Note: the PDK is modified. The flow below ran on IHP SG13G2 with a modified .lib file, in which the cells' delays, pin capacitances and power were randomly rescaled. The results are therefore not those of the original IHP SG13G2. The other PDK files (.lef, .gds, wire RC) are unchanged.

===== config.mk =====
export PLATFORM = ihp-sg13g2
export DESIGN_NAME = seq_divider
export DESIGN_NICKNAME = d
export VERILOG_FILES = /design/src/rtl/seq_divider.sv
export SDC_FILE = /design/constraint.sdc
export NUM_CORES = 1
export LEC_CHECK = 0
export CAP_MARGIN = 20
export CORE_MARGIN = 24
export CORE_UTILIZATION = 40
export CTS_BUF_LIST = sg13g2_buf_2
export CTS_CLUSTER_DIAMETER = 50
export CTS_CLUSTER_SIZE = 6
export DETAILED_ROUTE_END_ITERATION = 7
export DONT_BUFFER_PORTS = 1
export HOLD_SLACK_MARGIN = 0.12
export LIB_FILES = /design/modified/sg13g2_stdcell_typ_1p20V_25C.lib
export MAX_ROUTING_LAYER = Metal4
export PLACE_DENSITY = 0.58
export SKIP_LAST_GASP = 1
export SLEW_MARGIN = 10
export SYNTH_ARGS = -nofsm -noshare
export SYNTH_HDL_FRONTEND = slang
export SYNTH_SLANG_ARGS = --single-unit

===== constraint.sdc =====
create_clock -name clk -period 4.73 [get_ports clk]
set_clock_uncertainty 0.15 [all_clocks]
set_input_delay 1.1825 -clock clk [delete_from_list [all_inputs] [get_ports clk]]
set_output_delay 1.1825 -clock clk [all_outputs]
set_load 0.02 [all_outputs]

===== src/rtl/seq_divider.sv =====
// Multi-cycle restoring divider for DIV/DIVU: one quotient bit per clock,
// trial subtraction through a ripple chain of full_adder cells.

module full_adder (
  input  logic a,
  input  logic b,
  input  logic cin,
  output logic s,
  output logic cout
);
  assign s    = a ^ b ^ cin;
  assign cout = (a & b) | (cin & (a ^ b));
endmodule

module seq_divider #(
  parameter int unsigned WIDTH = 32
) (
  input  logic             clk,
  input  logic             rst_n,
  input  logic             start,
  input  logic             is_signed,
  input  logic [WIDTH-1:0] dividend,
  input  logic [WIDTH-1:0] divisor,
  output logic             busy,
  output logic             done,
  output logic [WIDTH-1:0] quotient,
  output logic [WIDTH-1:0] remainder,
  output logic             div_by_zero
);

  localparam int unsigned CW = $clog2(WIDTH);

  typedef enum logic [1:0] {
    IDLE = 2'd0,
    RUN  = 2'd1,
    FIX  = 2'd2
  } state_e;

  state_e           state_q, state_d;
  logic [WIDTH-1:0] r_q, r_d;
  logic [WIDTH-1:0] q_q, q_d;
  logic [WIDTH-1:0] dvs_q, dvs_d;
  logic [CW-1:0]    cnt_q, cnt_d;
  logic             negq_q, negq_d;
  logic             negr_q, negr_d;
  logic             zero_q, zero_d;
  logic             busy_q, busy_d;
  logic             done_q, done_d;
  logic [WIDTH-1:0] quot_q, quot_d;
  logic [WIDTH-1:0] rem_q, rem_d;
  logic             dbz_q, dbz_d;

  logic [WIDTH:0]   r_sh_c;
  logic [WIDTH:0]   sub_c;
  logic [WIDTH:0]   t_c;
  logic [WIDTH+1:0] cy_c;
  logic             nonneg_c;
  logic [WIDTH-1:0] dvd_mag_c;
  logic [WIDTH-1:0] dvs_mag_c;

  // Trial subtract: T = {R,msb} - {0,|divisor|} as A + ~B + 1
  assign r_sh_c  = {r_q, q_q[WIDTH-1]};
  assign sub_c   = ~{1'b0, dvs_q};
  assign cy_c[0] = 1'b1;

  for (genvar i = 0; i <= WIDTH; i++) begin : g_chain
    full_adder u_fa (
      .a   (r_sh_c[i]),
      .b   (sub_c[i]),
      .cin (cy_c[i]),
      .s   (t_c[i]),
      .cout(cy_c[i+1])
    );
  end

  // No borrow out and a clear sign bit both mean T >= 0
  assign nonneg_c = cy_c[WIDTH+1] & ~t_c[WIDTH];

  assign dvd_mag_c = (is_signed && dividend[WIDTH-1]) ? WIDTH'(-dividend) : dividend;
  assign dvs_mag_c = (is_signed && divisor[WIDTH-1])  ? WIDTH'(-divisor)  : divisor;

  always_ff @(posedge clk or negedge rst_n) begin
    if (!rst_n) begin
      state_q <= IDLE;
      r_q     <= '0;
      q_q     <= '0;
      dvs_q   <= '0;
      cnt_q   <= '0;
      negq_q  <= 1'b0;
      negr_q  <= 1'b0;
      zero_q  <= 1'b0;
      busy_q  <= 1'b0;
      done_q  <= 1'b0;
      quot_q  <= '0;
      rem_q   <= '0;
      dbz_q   <= 1'b0;
    end else begin
      state_q <= state_d;
      r_q     <= r_d;
      q_q     <= q_d;
      dvs_q   <= dvs_d;
      cnt_q   <= cnt_d;
      negq_q  <= negq_d;
      negr_q  <= negr_d;
      zero_q  <= zero_d;
      busy_q  <= busy_d;
      done_q  <= done_d;
      quot_q  <= quot_d;
      rem_q   <= rem_d;
      dbz_q   <= dbz_d;
    end
  end

  always_comb begin
    state_d = state_q;
    r_d     = r_q;
    q_d     = q_q;
    dvs_d   = dvs_q;
    cnt_d   = cnt_q;
    negq_d  = negq_q;
    negr_d  = negr_q;
    zero_d  = zero_q;
    busy_d  = busy_q;
    done_d  = 1'b0;
    quot_d  = quot_q;
    rem_d   = rem_q;
    dbz_d   = dbz_q;

    unique case (state_q)
      IDLE: begin
        if (start) begin
          busy_d = 1'b1;
          negq_d = is_signed & (dividend[WIDTH-1] ^ divisor[WIDTH-1]);
          negr_d = is_signed & dividend[WIDTH-1];
          r_d    = '0;
          cnt_d  = '0;
          dvs_d  = dvs_mag_c;
          if (divisor == '0) begin
            // Q carries the raw dividend through to the remainder output
            zero_d  = 1'b1;
            q_d     = dividend;
            state_d = FIX;
          end else begin
            zero_d  = 1'b0;
            q_d     = dvd_mag_c;
            state_d = RUN;
          end
        end
      end
      RUN: begin
        // A kept value is below |divisor|, so its top bit is always zero
        r_d   = nonneg_c ? t_c[WIDTH-1:0] : r_sh_c[WIDTH-1:0];
        q_d   = {q_q[WIDTH-2:0], nonneg_c};
        cnt_d = cnt_q + CW'(1);
        if (cnt_q == CW'(WIDTH - 1)) begin
          state_d = FIX;
        end
      end
      FIX: begin
        state_d = IDLE;
        busy_d  = 1'b0;
        done_d  = 1'b1;
        if (zero_q) begin
          quot_d = '1;
          rem_d  = q_q;
          dbz_d  = 1'b1;
        end else begin
          quot_d = negq_q ? WIDTH'(-q_q) : q_q;
          rem_d  = negr_q ? WIDTH'(-r_q) : r_q;
          dbz_d  = 1'b0;
        end
      end
      default: state_d = IDLE;
    endcase
  end

  assign busy        = busy_q;
  assign done        = done_q;
  assign quotient    = quot_q;
  assign remainder   = rem_q;
  assign div_by_zero = dbz_q;

endmodule

===== ihp-sg13g2_excerpts/config.mk =====
# Some lines of ihp-sg13g2/config.mk
# The design's config.mk overrides what is set with ?=.
export DONT_USE_CELLS += \
sg13g2_lgcp_1 \
sg13g2_sighold \
sg13g2_slgcp_1 \
sg13g2_dfrbp_2
export MIN_ROUTING_LAYER    ?= Metal2
export MAX_ROUTING_LAYER    ?= Metal5

===== ihp-sg13g2_excerpts/tech.lef =====
# Some lines of ihp-sg13g2/lef/sg13g2_tech.lef
LAYER Metal1
  TYPE ROUTING ;
  DIRECTION HORIZONTAL ;
  PITCH 0.42 ;
  WIDTH 0.16 ;
END Metal1
LAYER Metal2
  TYPE ROUTING ;
  DIRECTION VERTICAL ;
  PITCH 0.48 ;
  WIDTH 0.20 ;
END Metal2
LAYER Metal3
  TYPE ROUTING ;
  DIRECTION HORIZONTAL ;
  PITCH 0.42 ;
  WIDTH 0.20 ;
END Metal3
LAYER Metal4
  TYPE ROUTING ;
  DIRECTION VERTICAL ;
  PITCH 0.48 ;
  WIDTH 0.20 ;
END Metal4
LAYER Metal5
  TYPE ROUTING ;
  DIRECTION HORIZONTAL ;
  PITCH 0.42 ;
  WIDTH 0.20 ;
END Metal5
# Some lines of ihp-sg13g2/lef/sg13g2_stdcell.lef
SITE CoreSite
  CLASS CORE ;
  SIZE 0.48 BY 3.78 ;
END CoreSite

===== ihp-sg13g2_excerpts/setRC.tcl =====
# Some lines of ihp-sg13g2/setRC.tcl
# Resistance in kohm and capacitance in pF, per um of wire. Final timing uses extracted values instead.
set_layer_rc -layer Metal2 -resistance 2.53519E-03 -capacitance 1.69121E-04
set_layer_rc -layer Metal3 -resistance 1.54329E-03 -capacitance 1.82832E-04
set_layer_rc -layer Metal4 -resistance 6.31424E-04 -capacitance 1.66454E-04
set_layer_rc -layer Metal5 -resistance 6.84051E-04 -capacitance 8.57431E-05
set_wire_rc -signal -resistance 2.07259E-03 -capacitance 1.73072E-04
set_wire_rc -clock -resistance 2.48603E-03 -capacitance 1.44812E-04

===== ihp-sg13g2_excerpts/modified/cells.lib =====
/* Modified .lib (not the original IHP SG13G2 values) */
/* An excerpt, not the whole library; the values are the modified ones that the flow read. Cells:
   for some kinds of gate, the type with the most total area after synthesis (run 1). Some cells of
   the worst setup path after layout (run 1) are included. Some of that path's arcs have their delay
   table, with only the index points near the path's slews and loads. Of an arc's conditions, only
   those that set its delay on the path are kept. Further tables are examples, with their first few
   index points only. Other cells, attributes and tables are omitted. */
/* /design/modified/sg13g2_stdcell_typ_1p20V_25C.lib (modified) */
library (sg13g2_stdcell_typ_1p20V_25C) {
  delay_model : table_lookup;
  capacitive_load_unit (1,pf);
  leakage_power_unit : "1pW";
  time_unit : "1ns";
  voltage_unit : "1V";
  nom_voltage : 1.2;
  power_lut_template (POWER_7x7ds1) {
    variable_1 : input_transition_time;
    variable_2 : total_output_net_capacitance;
  }
  lu_table_template (TIMING_DELAY_7x7ds1) {
    variable_1 : input_net_transition;
    variable_2 : total_output_net_capacitance;
  }
  power_lut_template (passive_POWER_7x1ds1) {
    variable_1 : input_transition_time;
  }
  cell (sg13g2_a221oi_1) {
    area : 14.5152;
    cell_leakage_power : 146.806;
    pin (Y) {
      direction : "output";
      function : "!((A1*A2)+(B1*B2)+C1)";
      timing () {
        related_pin : "B2";
        timing_sense : negative_unate;
        timing_type : combinational;
        when : "(A1 * !A2 * B1 * !C1)";
        cell_rise (TIMING_DELAY_7x7ds1) {
          index_1 ("0.0966, 0.174");
          index_2 ("0.001, 0.0234, 0.039");
          values ( \
            "0.250731, 0.621166, 0.874324", \
            "0.28978, 0.670387, 0.923853" \
          );
        }
      }
    }
    pin (A1) {
      direction : "input";
      capacitance : 0.00305555;
      rise_capacitance : 0.00302949;
      fall_capacitance : 0.00308161;
    }
    pin (A2) {
      direction : "input";
      capacitance : 0.00309254;
      rise_capacitance : 0.00314228;
      fall_capacitance : 0.00304282;
    }
    pin (B1) {
      direction : "input";
      capacitance : 0.00301227;
      rise_capacitance : 0.0030037;
      fall_capacitance : 0.00302084;
    }
    pin (B2) {
      direction : "input";
      capacitance : 0.00311121;
      rise_capacitance : 0.00317781;
      fall_capacitance : 0.00304462;
    }
    pin (C1) {
      direction : "input";
      capacitance : 0.00294158;
      rise_capacitance : 0.00302137;
      fall_capacitance : 0.00286178;
    }
  }
  cell (sg13g2_and2_1) {
    area : 9.072;
    cell_leakage_power : 162.38;
    pin (X) {
      direction : "output";
      function : "(A*B)";
      timing () {
        related_pin : "A";
        timing_sense : positive_unate;
        timing_type : combinational;
        cell_rise (TIMING_DELAY_7x7ds1) {
          index_1 ("0.0186, 0.0966");
          index_2 ("0.001, 0.0234");
          values ( \
            "0.0682864, 0.139134", \
            "0.101442, 0.173292" \
          );
        }
      }
    }
    pin (A) {
      direction : "input";
      capacitance : 0.00325448;
      rise_capacitance : 0.00325679;
      fall_capacitance : 0.00325215;
    }
    pin (B) {
      direction : "input";
      capacitance : 0.00324623;
      rise_capacitance : 0.00331456;
      fall_capacitance : 0.00317791;
    }
  }
  cell (sg13g2_buf_1) {
    area : 7.2576;
    cell_leakage_power : 111.42;
    pin (X) {
      direction : "output";
      function : "A";
    }
    pin (A) {
      direction : "input";
      capacitance : 0.00305558;
      rise_capacitance : 0.00309519;
      fall_capacitance : 0.00301597;
    }
  }
  cell (sg13g2_buf_8) {
    area : 23.5872;
    pin (X) {
      direction : "output";
      function : "A";
      timing () {
        related_pin : "A";
        timing_sense : positive_unate;
        timing_type : combinational;
        cell_rise (TIMING_DELAY_7x7ds1) {
          index_1 ("0.0966, 0.174, 0.3294, 0.6408");
          index_2 ("0.001, 0.1872");
          values ( \
            "0.13115, 0.234773", \
            "0.165586, 0.271958", \
            "0.215382, 0.328002", \
            "0.284038, 0.410036" \
          );
        }
      }
    }
    pin (A) {
      direction : "input";
      capacitance : 0.0115638;
      rise_capacitance : 0.0117569;
      fall_capacitance : 0.0113707;
    }
  }
  cell (sg13g2_dfrbpq_1) {
    area : 48.9888;
    cell_leakage_power : 393.097;
    pin (Q) {
      direction : "output";
      function : "IQ";
    }
    pin (CLK) {
      direction : "input";
      capacitance : 0.00368367;
      rise_capacitance : 0.00394924;
      fall_capacitance : 0.00337385;
      internal_power () {
        rise_power (passive_POWER_7x1ds1) {
          index_1 ("0.0186, 0.0966, 0.174");
          values ( \
            "0.0122619, 0.0118332, 0.0118625" \
          );
        }
      }
    }
    pin (D) {
      direction : "input";
      capacitance : 0.00188809;
      rise_capacitance : 0.00187467;
      fall_capacitance : 0.00190153;
    }
    pin (RESET_B) {
      direction : "input";
      capacitance : 0.00676526;
      rise_capacitance : 0.00677846;
      fall_capacitance : 0.00675425;
    }
    ff (IQ,IQN) {
      clear : "RESET_B'";
      clocked_on : "CLK";
      next_state : "D";
    }
  }
  cell (sg13g2_dfrbpq_2) {
    area : 50.8032;
    pin (Q) {
      direction : "output";
      function : "IQ";
      timing () {
        related_pin : "CLK";
        timing_sense : non_unate;
        timing_type : rising_edge;
        cell_fall (TIMING_DELAY_7x7ds1) {
          index_1 ("0.0966, 0.174");
          index_2 ("0.001, 0.0468");
          values ( \
            "0.249335, 0.325342", \
            "0.280219, 0.35622" \
          );
        }
      }
    }
    pin (CLK) {
      direction : "input";
      capacitance : 0.00369615;
      rise_capacitance : 0.00396216;
      fall_capacitance : 0.00338579;
    }
    pin (D) {
      direction : "input";
      capacitance : 0.00189296;
      rise_capacitance : 0.00187973;
      fall_capacitance : 0.00190621;
    }
    pin (RESET_B) {
      direction : "input";
      capacitance : 0.00682386;
      rise_capacitance : 0.00683764;
      fall_capacitance : 0.00681238;
    }
    ff (IQ,IQN) {
      clear : "RESET_B'";
      clocked_on : "CLK";
      next_state : "D";
    }
  }
  cell (sg13g2_inv_1) {
    area : 5.4432;
    cell_leakage_power : 76.2339;
    pin (Y) {
      direction : "output";
      function : "!(A)";
      timing () {
        related_pin : "A";
        timing_sense : negative_unate;
        timing_type : combinational;
        cell_rise (TIMING_DELAY_7x7ds1) {
          index_1 ("0.0186, 0.0966");
          index_2 ("0.001, 0.0234, 0.039");
          values ( \
            "0.0234438, 0.0967825, 0.146076", \
            "0.0454101, 0.145212, 0.19647" \
          );
        }
      }
    }
    pin (A) {
      direction : "input";
      capacitance : 0.00289612;
      rise_capacitance : 0.00294839;
      fall_capacitance : 0.00284387;
    }
  }
  cell (sg13g2_mux2_1) {
    area : 18.144;
    cell_leakage_power : 275.9;
    pin (X) {
      direction : "output";
      function : "(!S*A0)+(S*A1)";
      timing () {
        related_pin : "A0";
        timing_sense : positive_unate;
        timing_type : combinational;
        cell_rise (TIMING_DELAY_7x7ds1) {
          index_1 ("0.0186, 0.0966");
          index_2 ("0.001, 0.0234");
          values ( \
            "0.119754, 0.2268", \
            "0.173586, 0.281136" \
          );
        }
      }
    }
    pin (A0) {
      direction : "input";
      capacitance : 0.00372594;
      rise_capacitance : 0.00378283;
      fall_capacitance : 0.00366903;
    }
    pin (A1) {
      direction : "input";
      capacitance : 0.00386538;
      rise_capacitance : 0.00392205;
      fall_capacitance : 0.00380871;
    }
    pin (S) {
      direction : "input";
      capacitance : 0.00676742;
      rise_capacitance : 0.00682943;
      fall_capacitance : 0.0067054;
    }
  }
  cell (sg13g2_nand2_1) {
    area : 7.2576;
    cell_leakage_power : 77.9958;
    pin (Y) {
      direction : "output";
      function : "!(A*B)";
      internal_power () {
        related_pin : "B";
        rise_power (POWER_7x7ds1) {
          index_1 ("0.0186, 0.0966, 0.174");
          index_2 ("0.001, 0.0234");
          values ( \
            "0.00138107, 0.00148553", \
            "0.00127306, 0.00138915", \
            "0.00135543, 0.00134549" \
          );
        }
      }
    }
    pin (A) {
      direction : "input";
      capacitance : 0.00409802;
      rise_capacitance : 0.00415725;
      fall_capacitance : 0.00403879;
    }
    pin (B) {
      direction : "input";
      capacitance : 0.00422893;
      rise_capacitance : 0.00439636;
      fall_capacitance : 0.00406148;
    }
  }
  cell (sg13g2_nand4_1) {
    area : 10.8864;
    pin (Y) {
      direction : "output";
      function : "!(A*B*C*D)";
      timing () {
        related_pin : "B";
        timing_sense : negative_unate;
        timing_type : combinational;
        cell_fall (TIMING_DELAY_7x7ds1) {
          index_1 ("0.0186, 0.0966");
          index_2 ("0.001, 0.0234, 0.039");
          values ( \
            "0.101137, 0.353861, 0.527575", \
            "0.137888, 0.399339, 0.573906" \
          );
        }
      }
    }
    pin (A) {
      direction : "input";
      capacitance : 0.00407686;
      rise_capacitance : 0.00412151;
      fall_capacitance : 0.0040322;
    }
    pin (B) {
      direction : "input";
      capacitance : 0.00427468;
      rise_capacitance : 0.00441191;
      fall_capacitance : 0.00413744;
    }
    pin (C) {
      direction : "input";
      capacitance : 0.00430128;
      rise_capacitance : 0.00445656;
      fall_capacitance : 0.004146;
    }
    pin (D) {
      direction : "input";
      capacitance : 0.00425906;
      rise_capacitance : 0.0044322;
      fall_capacitance : 0.00408594;
    }
  }
  cell (sg13g2_nor2_1) {
    area : 7.2576;
    cell_leakage_power : 61.3634;
    pin (Y) {
      direction : "output";
      function : "!(A+B)";
    }
    pin (A) {
      direction : "input";
      capacitance : 0.00349678;
      rise_capacitance : 0.00346401;
      fall_capacitance : 0.00352956;
    }
    pin (B) {
      direction : "input";
      capacitance : 0.00335692;
      rise_capacitance : 0.00344169;
      fall_capacitance : 0.00327214;
    }
  }
  cell (sg13g2_nor4_2) {
    area : 21.7728;
    pin (Y) {
      direction : "output";
      function : "!(A+B+C+D)";
      timing () {
        related_pin : "B";
        timing_sense : negative_unate;
        timing_type : combinational;
        cell_rise (TIMING_DELAY_7x7ds1) {
          index_1 ("0.174, 0.3294, 0.6408");
          index_2 ("0.001, 0.0468, 0.078");
          values ( \
            "0.191286, 0.553593, 0.792597", \
            "0.220635, 0.605535, 0.845825", \
            "0.256047, 0.697951, 0.948737" \
          );
        }
      }
    }
    pin (A) {
      direction : "input";
      capacitance : 0.00662271;
      rise_capacitance : 0.0065462;
      fall_capacitance : 0.00669921;
    }
    pin (B) {
      direction : "input";
      capacitance : 0.00657473;
      rise_capacitance : 0.00655478;
      fall_capacitance : 0.00659467;
    }
    pin (C) {
      direction : "input";
      capacitance : 0.00652287;
      rise_capacitance : 0.00655517;
      fall_capacitance : 0.00649057;
    }
    pin (D) {
      direction : "input";
      capacitance : 0.00636407;
      rise_capacitance : 0.00657648;
      fall_capacitance : 0.00615165;
    }
  }
  cell (sg13g2_o21ai_1) {
    area : 9.072;
    cell_leakage_power : 134.238;
    pin (Y) {
      direction : "output";
      function : "!((A1+A2)*B1)";
      timing () {
        related_pin : "A1";
        timing_sense : negative_unate;
        timing_type : combinational;
        cell_fall (TIMING_DELAY_7x7ds1) {
          index_1 ("0.0966, 0.174, 0.3294, 0.6408");
          index_2 ("0.001, 0.0234");
          values ( \
            "0.127389, 0.307206", \
            "0.156402, 0.358959", \
            "0.193958, 0.442915", \
            "0.23941, 0.571517" \
          );
        }
      }
      internal_power () {
        related_pin : "B1";
        rise_power (POWER_7x7ds1) {
          index_1 ("0.0186, 0.0966, 0.174");
          index_2 ("0.001, 0.0234");
          values ( \
            "0.00124282, 0.0016197", \
            "0.00113027, 0.00144649", \
            "0.00123908, 0.00134034" \
          );
        }
      }
    }
    pin (A1) {
      direction : "input";
      capacitance : 0.00377614;
      rise_capacitance : 0.00387988;
      fall_capacitance : 0.00367239;
    }
    pin (A2) {
      direction : "input";
      capacitance : 0.00374147;
      rise_capacitance : 0.00395084;
      fall_capacitance : 0.0035321;
    }
    pin (B1) {
      direction : "input";
      capacitance : 0.00359479;
      rise_capacitance : 0.00369557;
      fall_capacitance : 0.003494;
    }
  }
  cell (sg13g2_or4_1) {
    area : 14.5152;
    cell_leakage_power : 127.832;
    pin (X) {
      direction : "output";
      function : "(A+B+C+D)";
      timing () {
        related_pin : "C";
        timing_sense : positive_unate;
        timing_type : combinational;
        cell_rise (TIMING_DELAY_7x7ds1) {
          index_1 ("0.0186, 0.0966");
          index_2 ("0.001, 0.0234, 0.039");
          values ( \
            "0.0960841, 0.197978, 0.264355", \
            "0.156209, 0.259158, 0.325564" \
          );
        }
      }
    }
    pin (A) {
      direction : "input";
      capacitance : 0.00289839;
      rise_capacitance : 0.00291314;
      fall_capacitance : 0.00288364;
    }
    pin (B) {
      direction : "input";
      capacitance : 0.00279681;
      rise_capacitance : 0.00283612;
      fall_capacitance : 0.00275751;
    }
    pin (C) {
      direction : "input";
      capacitance : 0.00276012;
      rise_capacitance : 0.00281721;
      fall_capacitance : 0.00270303;
    }
    pin (D) {
      direction : "input";
      capacitance : 0.00266816;
      rise_capacitance : 0.00278496;
      fall_capacitance : 0.00255137;
    }
  }
  cell (sg13g2_xnor2_1) {
    area : 14.5152;
    cell_leakage_power : 179.186;
    pin (Y) {
      direction : "output";
      function : "!(A^B)";
      timing () {
        related_pin : "B";
        timing_sense : non_unate;
        timing_type : combinational;
        cell_rise (TIMING_DELAY_7x7ds1) {
          index_1 ("0.0966, 0.174, 0.3294");
          index_2 ("0.001, 0.0234");
          values ( \
            "0.115422, 0.330821", \
            "0.142576, 0.38326", \
            "0.179328, 0.475062" \
          );
        }
      }
    }
    pin (A) {
      direction : "input";
      capacitance : 0.00646506;
      rise_capacitance : 0.00650323;
      fall_capacitance : 0.00642689;
    }
    pin (B) {
      direction : "input";
      capacitance : 0.00585156;
      rise_capacitance : 0.00587605;
      fall_capacitance : 0.00582706;
    }
  }
}

(results with the modified .lib)
# The excerpt's cells in the synthesized netlist (run 1)
[synth_cells_by_type] cell_type="dfrbpq_1" count=173 area_um2=8475.1
[synth_cells_by_type] cell_type="o21ai_1" count=172 area_um2=1560.4
[synth_cells_by_type] cell_type="nand2_1" count=209 area_um2=1516.8
[synth_cells_by_type] cell_type="xnor2_1" count=103 area_um2=1495.1
[synth_cells_by_type] cell_type="buf_1" count=97 area_um2=704.0
[synth_cells_by_type] cell_type="nor2_1" count=96 area_um2=696.7
[synth_cells_by_type] cell_type="inv_1" count=122 area_um2=664.1
[synth_cells_by_type] cell_type="a221oi_1" count=43 area_um2=624.2
[synth_cells_by_type] cell_type="or4_1" count=33 area_um2=479.0
[synth_cells_by_type] cell_type="nand4_1" count=34 area_um2=370.1
[synth_cells_by_type] cell_type="buf_8" count=5 area_um2=117.9
[synth_cells_by_type] cell_type="and2_1" count=10 area_um2=90.7
[synth_cells_by_type] cell_type="mux2_1" count=5 area_um2=90.7
[synth_cells_by_type] cell_type="nor4_2" count=4 area_um2=87.1
[synth_cells_by_type] cell_type="types not in the excerpt (20)" count=415 area_um2=4458.3
[synth_cells_by_type] cell_type="total" count=1521 area_um2=21430.2

# Cell delays on the worst setup path of the routed design (run 1)
# Extracted parasitics: loads include the wires, and delays are computed at the effective capacitance, not at the whole load.
[layout_launch] path_kind="reg2reg" launch_clock_arrival_ns=0.7541
[layout_arcs] cell_type="dfrbpq_2" arc="CLK to Q" edge_in_out="rise to fall" input_wire_delay_ns=0.0000 in_slew_ns=0.1359 fanout=2 load_pF=0.0220 cell_delay_ns=0.2996
[layout_arcs] cell_type="nand2b_2" arc="A_N to Y" edge_in_out="fall to fall" input_wire_delay_ns=0.0004 in_slew_ns=0.0564 fanout=4 load_pF=0.0164 cell_delay_ns=0.1954
[layout_arcs] cell_type="a221oi_1" arc="B2 to Y" edge_in_out="fall to rise" input_wire_delay_ns=0.0001 in_slew_ns=0.0970 fanout=1 load_pF=0.0080 cell_delay_ns=0.3658
[layout_arcs] cell_type="o21ai_1" arc="A1 to Y" edge_in_out="rise to fall" input_wire_delay_ns=0.0001 in_slew_ns=0.3039 fanout=1 load_pF=0.0045 cell_delay_ns=0.2257
[layout_arcs] cell_type="o21ai_1" arc="A2 to Y" edge_in_out="fall to rise" input_wire_delay_ns=0.0000 in_slew_ns=0.1372 fanout=1 load_pF=0.0096 cell_delay_ns=0.2861
[layout_arcs] cell_type="buf_2" arc="A to X" edge_in_out="rise to rise" input_wire_delay_ns=0.0002 in_slew_ns=0.2403 fanout=3 load_pF=0.0140 cell_delay_ns=0.2153
[layout_arcs] cell_type="a21oi_2" arc="A1 to Y" edge_in_out="rise to fall" input_wire_delay_ns=0.0001 in_slew_ns=0.0658 fanout=2 load_pF=0.0089 cell_delay_ns=0.1310
[layout_arcs] cell_type="o21ai_1" arc="A1 to Y" edge_in_out="fall to rise" input_wire_delay_ns=0.0001 in_slew_ns=0.0952 fanout=1 load_pF=0.0044 cell_delay_ns=0.2076
[layout_arcs] cell_type="buf_2" arc="A to X" edge_in_out="rise to rise" input_wire_delay_ns=0.0000 in_slew_ns=0.1671 fanout=5 load_pF=0.0247 cell_delay_ns=0.2140
[layout_arcs] cell_type="a221oi_1" arc="B1 to Y" edge_in_out="rise to fall" input_wire_delay_ns=0.0007 in_slew_ns=0.0891 fanout=2 load_pF=0.0122 cell_delay_ns=0.2324
[layout_arcs] cell_type="nor4_2" arc="B to Y" edge_in_out="fall to rise" input_wire_delay_ns=0.0001 in_slew_ns=0.2678 fanout=3 load_pF=0.0142 cell_delay_ns=0.3169
[layout_arcs] cell_type="o21ai_1" arc="A1 to Y" edge_in_out="rise to fall" input_wire_delay_ns=0.0001 in_slew_ns=0.2525 fanout=2 load_pF=0.0114 cell_delay_ns=0.2798
[layout_arcs] cell_type="buf_1" arc="A to X" edge_in_out="fall to fall" input_wire_delay_ns=0.0001 in_slew_ns=0.1879 fanout=1 load_pF=0.0085 cell_delay_ns=0.1783
[layout_arcs] cell_type="o21ai_1" arc="A2 to Y" edge_in_out="fall to rise" input_wire_delay_ns=0.0001 in_slew_ns=0.0560 fanout=2 load_pF=0.0150 cell_delay_ns=0.3007
[layout_arcs] cell_type="xnor2_1" arc="B to Y" edge_in_out="rise to rise" input_wire_delay_ns=0.0004 in_slew_ns=0.3099 fanout=1 load_pF=0.0127 cell_delay_ns=0.3254
[layout_arcs] cell_type="buf_8" arc="A to X" edge_in_out="rise to rise" input_wire_delay_ns=0.0001 in_slew_ns=0.2709 fanout=7 load_pF=0.0862 cell_delay_ns=0.2455
[layout_arcs] cell_type="buf_4" arc="A to X" edge_in_out="rise to rise" input_wire_delay_ns=0.0027 in_slew_ns=0.0873 fanout=8 load_pF=0.0409 cell_delay_ns=0.1966
[layout_arcs] cell_type="or4_1" arc="C to X" edge_in_out="rise to rise" input_wire_delay_ns=0.0004 in_slew_ns=0.0800 fanout=1 load_pF=0.0048 cell_delay_ns=0.1611
[layout_arcs] cell_type="nand4_1" arc="B to Y" edge_in_out="rise to fall" input_wire_delay_ns=0.0000 in_slew_ns=0.0598 fanout=1 load_pF=0.0060 cell_delay_ns=0.1779
[layout_capture] arrival_time_ns=5.3149 t_required_ns=5.1434 slack_ns=-0.1714

(results with the modified .lib)
==> results summary, run 1 <==
The placed instances occupy a cell area of 22000 µm². The maximum fanout encountered on the critical timing path is 8. The proportion of total power due to net switching came out at 0.377. The portion of total power attributed to combinational logic is 0.464. The final reports fail on max-fanout violations, negative setup slack. The tree is rooted in a buf_2. The switching power came out at 2.82 mW.

The critical-path cell with the highest stage delay is a221oi_1. Clock-pin slew was measured on the worst setup and hold paths at 0.14 ns. By area the synthesized netlist is led by dfrbpq_1, o21ai_1, nand2_1, xnor2_1, xor2_1.

The largest stage delay on the critical path came out at 0.37 ns. The setup slack after layout came out at -0.171 ns. The relative slew slack came out at 0.726. The worst setup path is launched from a flip-flop. For the worst setup path, the data required time is 5.14 ns. The shortest period the worst path allows is 4.90 ns. The total via count after detailed routing came out at 10727. The share of power burned in registers came out at 0.437.

The share of total power dissipated in the clock network is 0.099. Of the synthesized area, sequential elements account for 0.395. Input and output buffers added on the ports amount to 0. The path class of the tightest hold or removal check is flip-flop to flip-flop. The power per unit of standard cell area is 328 nW/µm². The number of hold buffers added after CTS came out at 0. The core region is 52500 µm². The kind of capture point of the worst setup path is a flip-flop. The number of standard cells after synthesis came out at 1521.

The via count of the first global-routing pass came out at 10986. The kind of cell adding the most delay to the critical path is compound AO/OA/AOI/OAI gates. Synthesis inferred 173 register bits. The remaining global-route overflow is 0. The final routed wirelength across all metal layers is 48000 µm.

The routed via count divided by cell count is 6.35. Among all flip-flop cells after synthesis, the most frequent one is dfrbpq_1. The run finished, with violations left. The die span in x came out at 279 µm. The clock tree buffer depth came out at 3. The number of sinks driven by the clock tree is 173. The layout net count is 1746. The share of the clock period used by the worst path is 1.04. The max-fanout violation count is 1.

The maximum achievable frequency is 204 MHz. The area growth from synthesis to layout is 6.61%. The clock latency reported for the late side of the worst-skew pair came out at 0.76 ns. Counting stages on the worst path, the most repeated cell is o21ai_1. The proportion of netlist area held by the largest area contributor is 0.395.

The post-route antenna net violation count is 0. The total iterations of the first detailed-routing run came out at 4. The critical path in this run is classified as flip-flop to flip-flop. The clock tree from TritonCTS is done. The worst path arrival time came out at 5.32 ns.

The number of max-slew violations in the final report came to 0. The estimated wirelength of the detail-placed design is 37500 µm. The total of warnings raised by yosys is 1. The overall die area came out at 78100 µm². The post-route cell area is 22800 µm². The reported max-cap violation count is 0. The number of remaining DRC errors is 0. The number of unique standard cell types used by synthesis is 34. Summed over all instances, the cell type with the most area after synthesis is dfrbpq_1. The weighted congestion reported at the end of routability-driven placement came out at 0.644.

The transition time of the tightest slew-check pin is 0.687 ns. The total track usage came out at 0.111. The finished layout holds 1690 standard cells, fillers aside.

A synthesized cell averages 14.1 µm². After synthesis the cells add up to 21400 µm². The fraction of layout instances using a drive strength above 1 came out at 0.0669. The deepest level of the CTS H-tree is 5. Setup repair after global routing could not meet its margin everywhere. Entering global routing, the biggest net connects 174 pins. The number of design-rule violations left by the first detailed-router iteration is 594.

The cell count after placement came out at 1609. The number of nets in the synthesized netlist is 1589. In this run the count of I/O pins placed on the die edge is 135.

IR analysis of the VDD net gives a maximum drop of 10200 µV. Setup violations remaining at the end of the flow were counted as 29. Tap insertion was completed with 0 tapcells.

The initialized floorplan defines 60 standard-cell rows. The detail-routed net length per standard cell is 28.4 µm. The vertical die dimension is 279 µm. The number of endpoints with negative hold slack in the final report is 0. The effective utilization at floorplan is 0.408. Traced cell by cell, the critical path runs through nand2b_2, a221oi_1, o21ai_1, o21ai_1, buf_2, a21oi_2, o21ai_1, buf_2, a221oi_1, nor4_2, o21ai_1, buf_1, o21ai_1, xnor2_1, buf_8, buf_4, or4_1, nand4_1.

Buffers inserted during clock tree synthesis total 49. The first global-routing pass estimated 73800 µm of wire. The internal power of the cells totals 4.67 mW. The number of antenna violations at the first check in global routing came out at 1. The number of buffers and inverters on the critical path is 5. The leakage power of the design is 2060 nW.
flip-flops by register name, summed over array words and instances (netlist names):
signal,flops
div_by_zero,1
cnt_q,5
done,1
busy,1
quotient,32
negr_q,1
negq_q,1
q_q,32
zero_q,1
r_q,32
state_q,2
remainder,32
dvs_q,32
final timing paths:
path                       slack [ns]      from  cells past startpoint          end
setup / recovery                -0.17    r_q[4]                     18      r_q[17]
hold / removal                   0.31  dvs_q[3]                      2     dvs_q[3]
setup reg to reg                -0.17    r_q[4]                     18      r_q[17]
hold reg to reg                  0.31  dvs_q[3]                      2     dvs_q[3]
max in group asynchronous        3.83     rst_n                      0      q_q[30]
min in group asynchronous        0.44     rst_n                      0  quotient[3]
cell families after synthesis:
kind of cell	count (synthesis)	share of synthesized area
muxes	5	0.00423
xor gates and xnor gates	153	0.104
AOI/OAI and AO/OA	331	0.156
buffers and inverters	242	0.0843
and+or+nand+nor	617	0.256
DFF	173	0.395
routing by layer:
layer | wire (µm) | up-vias | track usage
Metal5 | 0 | - | -
Metal4 | 945 | 0 | 0.000717
Metal3 | 25000 | 175 | 0.151
Metal2 | 22100 | 4932 | 0.171
Metal1 | - | 5620 | -
worst min-delay path: stages (launching register included):
cell and delay, ns:
dfrbpq_1 0.27, nand2_1 0.07, o21ai_1 0.08
cells in the final DEF (no fill, tap or decap), types with 21 or more instances in the layout:
cell type,instances
o21ai_1,172
nand2_1,209
a21oi_1,63
nor2_1,96
inv_1,122
buf_2,73
buf_1,200
or4_1,33
a221oi_1,43
dfrbpq_1,165
nor2b_1,30
a22oi_1,40
nor3_1,21
nand2b_1,40
nand3_1,76
xnor2_1,103
xor2_1,50
nand4_1,34
repair_timing:
item / in CTS / in global routing
setup endpoints to repair: 20 / 33
gates resized for setup: 2 / 24
pin swaps: 10 / 36
setup buffers: 11 / 8
power groups by stage:
stage	logic [mW]	registers [mW]	clock network [mW]
after floorplan	2.67	3.16	0
after global placement	3.11	3.32	0
after detailed placement	3.18	3.33	0
after CTS	3.25	3.27	0.746
after global routing	3.84	3.33	0.816
final	3.48	3.28	0.742
Yosys cell counts (all sizes together), types with 24 or more instances:
cell type and count:
dfrbpq 173, xnor2 103, xor2 50, nor2b 33
a221oi 43, nor2 96, buf 120, or4 33
nand4 34, o21ai 172, a22oi 40, nor3 24
inv 122, nand2b 41, nand3 76, nand2 209
a21oi 65
area by class of cell:
cell class | instances | area, µm²
fillers | 3300 | 29600
flip-flops and latches | 173 | 8490
repair buffers | 226 | 1900
clock buffers | 62 | 562
multi-input cells | 1106 | 11200
inverters | 122 | 664
diodes | 1 | 5.44
stage by stage:
step	setup slack [ns]	total power [mW]	hold WS [ns]	util	setup TNS [ns]
2_1_floorplan	-0.210	5.83	0.238	-	-0.468
3_3_place_gp	-0.0687	6.44	0.263	0.419	-0.0687
3_5_place_dp	-0.0775	6.51	0.272	0.419	-0.245
4_1_cts	0.00879	7.27	0.311	0.431	0
5_1_grt	-0.527	7.98	0.330	0.435	-14.34
6_report	-0.171	7.50	0.306	0.435	-3.13
No activity file was read; power rests on OpenSTA's default activity.
==> run 2, diff against run 1 <==
--- a/config.mk
+++ b/config.mk
@@ -5,6 +5,7 @@
 export SDC_FILE = /design/constraint.sdc
 export NUM_CORES = 1
 export LEC_CHECK = 0
+export ABC_CLOCK_PERIOD_IN_PS = 4730
 export CAP_MARGIN = 20
 export CORE_MARGIN = 24
 export CORE_UTILIZATION = 40
@@ -17,6 +18,7 @@
 export LIB_FILES = /design/modified/sg13g2_stdcell_typ_1p20V_25C.lib
 export MAX_ROUTING_LAYER = Metal4
 export PLACE_DENSITY = 0.58
+export SETUP_SLACK_MARGIN = 0.3
 export SKIP_LAST_GASP = 1
 export SLEW_MARGIN = 10
 export SYNTH_ARGS = -nofsm -noshare
(results with the modified .lib)
==> results summary, run 2 (synthesis gave the netlist of run 1 again) <==
The depth of the worst register-to-register path came out at 21 (+3). The effective utilization at floorplan came to 0.408 (unchanged). The via count of the first global-routing pass is 11072 (+0.78%).

TritonCTS built the clock tree. The growth of design area from synthesis to finish is 8.56%. The reported max-cap violation count came to 0 (unchanged). The final reports fail on max-fanout violations. The worst path arrival time is 5.10 ns (-0.22 ns).

The critical path in this run is classified as flip-flop to flip-flop. The run finished, with violations left. The fraction of layout instances using a drive strength above 1 came to 0.0736 (+0.00665).

The post-layout utilization of the core came out at 0.443 (+0.00795). The count of endpoints failing setup in the final report is 0 (-100%). The total core area was 52500 µm² (unchanged). The number of remaining DRC errors came to 0 (unchanged). The shortest period the worst path allows came to 4.68 ns (-0.219 ns). The largest stage delay on the critical path was 0.39 ns (+0.02 ns).

The final routed wirelength across all metal layers is 48600 µm (+1.1%). The number of sinks driven by the clock tree was 173 (unchanged). The number of port buffers is 0 (unchanged). The max-fanout violation count is 1 (unchanged). The element type at the critical path start is a flip-flop. Among the stages of the critical path, the cell type that occurs most often is buf_1. The global-route wire length before repair came out at 74300 µm (+0.62%). Leaving out fill and tap cells, the most frequent cells in the layout are buf_1, nand2_1, o21ai_1. The number of top-level pins was 135 (unchanged).

Traced cell by cell, the critical path runs through nand3b_1, nand3_1, nand4_1, a221oi_1, buf_2, a21oi_2, o21ai_1, buf_2, a221oi_1, nor4_2, o21ai_1, o21ai_1, buf_1, buf_1, buf_1, buf_1, buf_1, buf_2, o21ai_1, a21oi_1, nand2b_1. The clock latency reported for the late side of the worst-skew pair is 0.74 ns (-0.02 ns). The deepest level of the CTS H-tree is 5 (unchanged). The number of antenna violations at the first check in global routing came out at 1 (unchanged). The cell row count came out at 60 (unchanged). The worst supply voltage drop on vdd came out at 7150 µV (-30%). The post-route cell area came out at 23300 µm² (+1.8%). The leakage power of the design is 2040 nW (-0.86%). The total track usage came out at 0.111 (+0.000744).

The maximum achievable frequency came out at 214 MHz (+4.7%). The tap cell count is 0 (unchanged). The data required time of the critical path is 5.14 ns (about the same). The library cell used most frequently in the layout, excluding fill and tap cells, is buf_1.

The power per unit of standard cell area is 339 nW/µm² (+3.4%). The vertical die dimension is 279 µm (unchanged). The number of max-slew violations in the final report is 0 (unchanged). The routed via count divided by cell count was 6.31 (-0.62%). The transition time of the tightest slew-check pin is 0.630 ns (-0.0568 ns). The layout net count came to 1770 (+1.4%).

The number of endpoints with negative hold slack in the final report is 0 (unchanged). The tightest min-delay check is of the flip-flop to flip-flop type. The minimum hold slack came out at 0.309 ns (+0.00303 ns). The overall die area is 78100 µm² (unchanged). The total iterations of the first detailed-routing run was 5 (+1). The worst hold path cell count was 2 (unchanged). The maximum number of pins on one net before global-route repair is 174 (unchanged). The kind of capture point of the worst setup path is a flip-flop.

The remaining global-route overflow came out at 0 (unchanged). The placed standard-cell area is 22000 µm² (about the same). The maximum fanout encountered on the critical timing path is 5 (-3).

The clock transition time at the flip-flop clock pins of the worst setup and hold paths is 0.13 ns (about the same). The number of design-rule violations left by the first detailed-router iteration was 594 (unchanged). The total via count after detailed routing came out at 10812 (+0.79%). The weighted congestion reported at the end of routability-driven placement was 0.649 (+0.73%).

The detail-routed net length per standard cell is 28.3 µm (-0.28%). The estimated wirelength of the detail-placed design came out at 37600 µm (+0.25%). The relative slew slack is 0.749 (+0.0227). The slowest stage of the critical path belongs to the cell a221oi_1. CTS placed an instance of buf_2 at the clock tree root. The post-route antenna net violation count came to 0 (unchanged). The share of the clock period used by the worst path was 0.990 (-0.0464). The number of clock buffers inserted by TritonCTS is 49 (unchanged).

The die span in x is 279 µm (unchanged). The number of fill cells in the layout is 3258 (-1.3%). The clock tree buffer depth is 3 (unchanged). Setup repair after global routing could not meet its margin everywhere.
-- run 2: cell count changes in the layout (fill, tap and decap cells not counted) --
| cell | before | now |
|---|---|---|
| buf_1 | 200 | 220 |
| nor4_2 | 8 | 13 |
| a21oi_1 | 63 | 62 |
| nor2_1 | 96 | 94 |
| nand2b_2 | 1 | 2 |
| nor4_1 | 12 | 7 |
| nor2_2 | 0 | 2 |
| a21oi_2 | 2 | 3 |
| buf_16 | 2 | 6 |
| buf_4 | 5 | 3 |
| nand2b_1 | 40 | 39 |
| buf_8 | 8 | 10 |
-- run 2: worst paths after layout --
| kind | start | slack, ns | endpoint |
|---|---|---|---|
| worst max-delay path | q_q[31] | 0.05 | r_q[27] |
| worst min register to register | dvs_q[26] | 0.31 | dvs_q[26] |
| max in group asynchronous | rst_n | 3.76 | remainder[20] |
| worst min-delay path | dvs_q[26] | 0.31 | dvs_q[26] |
| min in group asynchronous | rst_n | 0.43 | quotient[4] |
| worst max register to register | q_q[31] | 0.05 | r_q[27] |
-- run 2: what timing repair did --
item                                    4_1_cts  5_1_grt
hold buffers                                  0        0
pin swaps                                    16       35
gates cloned                                  0        0
setup buffers                                32       10
endpoints found under the setup margin       25       41
gates resized for setup                      11       37
-- run 2: where the power goes --
part           switching, mW  internal [mW]
registers              0.381           2.89
clock network          0.452          0.295
logic                   2.08           1.79
total                   2.91           4.98
-- run 2: through the flow --
step / setup WS (ns) / setup TNS (ns) / total power [mW] / instances
floorplan: -0.210 / -0.462 / 5.82 / 1521
global placement: -0.0573 / -0.0831 / 6.43 / 1609
detailed placement: -0.108 / -0.491 / 6.49 / 1609
CTS: 0.251 / 0 / 7.40 / 1703
global route: -0.284 / -4.05 / 8.39 / 1714
finish: 0.0480 / 0 / 7.89 / 1714
-- run 2: layout make-up --
| cell class | instances | area, µm² | share of cell area |
|---|---|---|---|
| multi-input cells | 1106 | 11300 | 0.486 |
| flip-flops and latches | 173 | 8490 | 0.365 |
| repair buffers | 250 | 2250 | 0.0966 |
| inverters | 122 | 664 | 0.0285 |
| clock buffers | 62 | 562 | 0.0242 |
| diodes | 1 | 5.44 | 0.000234 |
-- run 2: per-layer routing --
metal	track usage	wire (µm)
Metal4	0	1090
Metal5	-	0
Metal3	0.149	24900
Metal2	0.176	22600
-- run 2: worst max-delay path: cells and delay by family (launching register included) --
| kind | cells | cell delay [ns] |
|---|---|---|
| buffers and inverters | 8 | 1.20 |
| flip-flops | 1 | 0.28 |
| AND/OR/NAND/NOR | 5 | 1.02 |
| AO/OA/AOI/OAI | 8 | 1.87 |
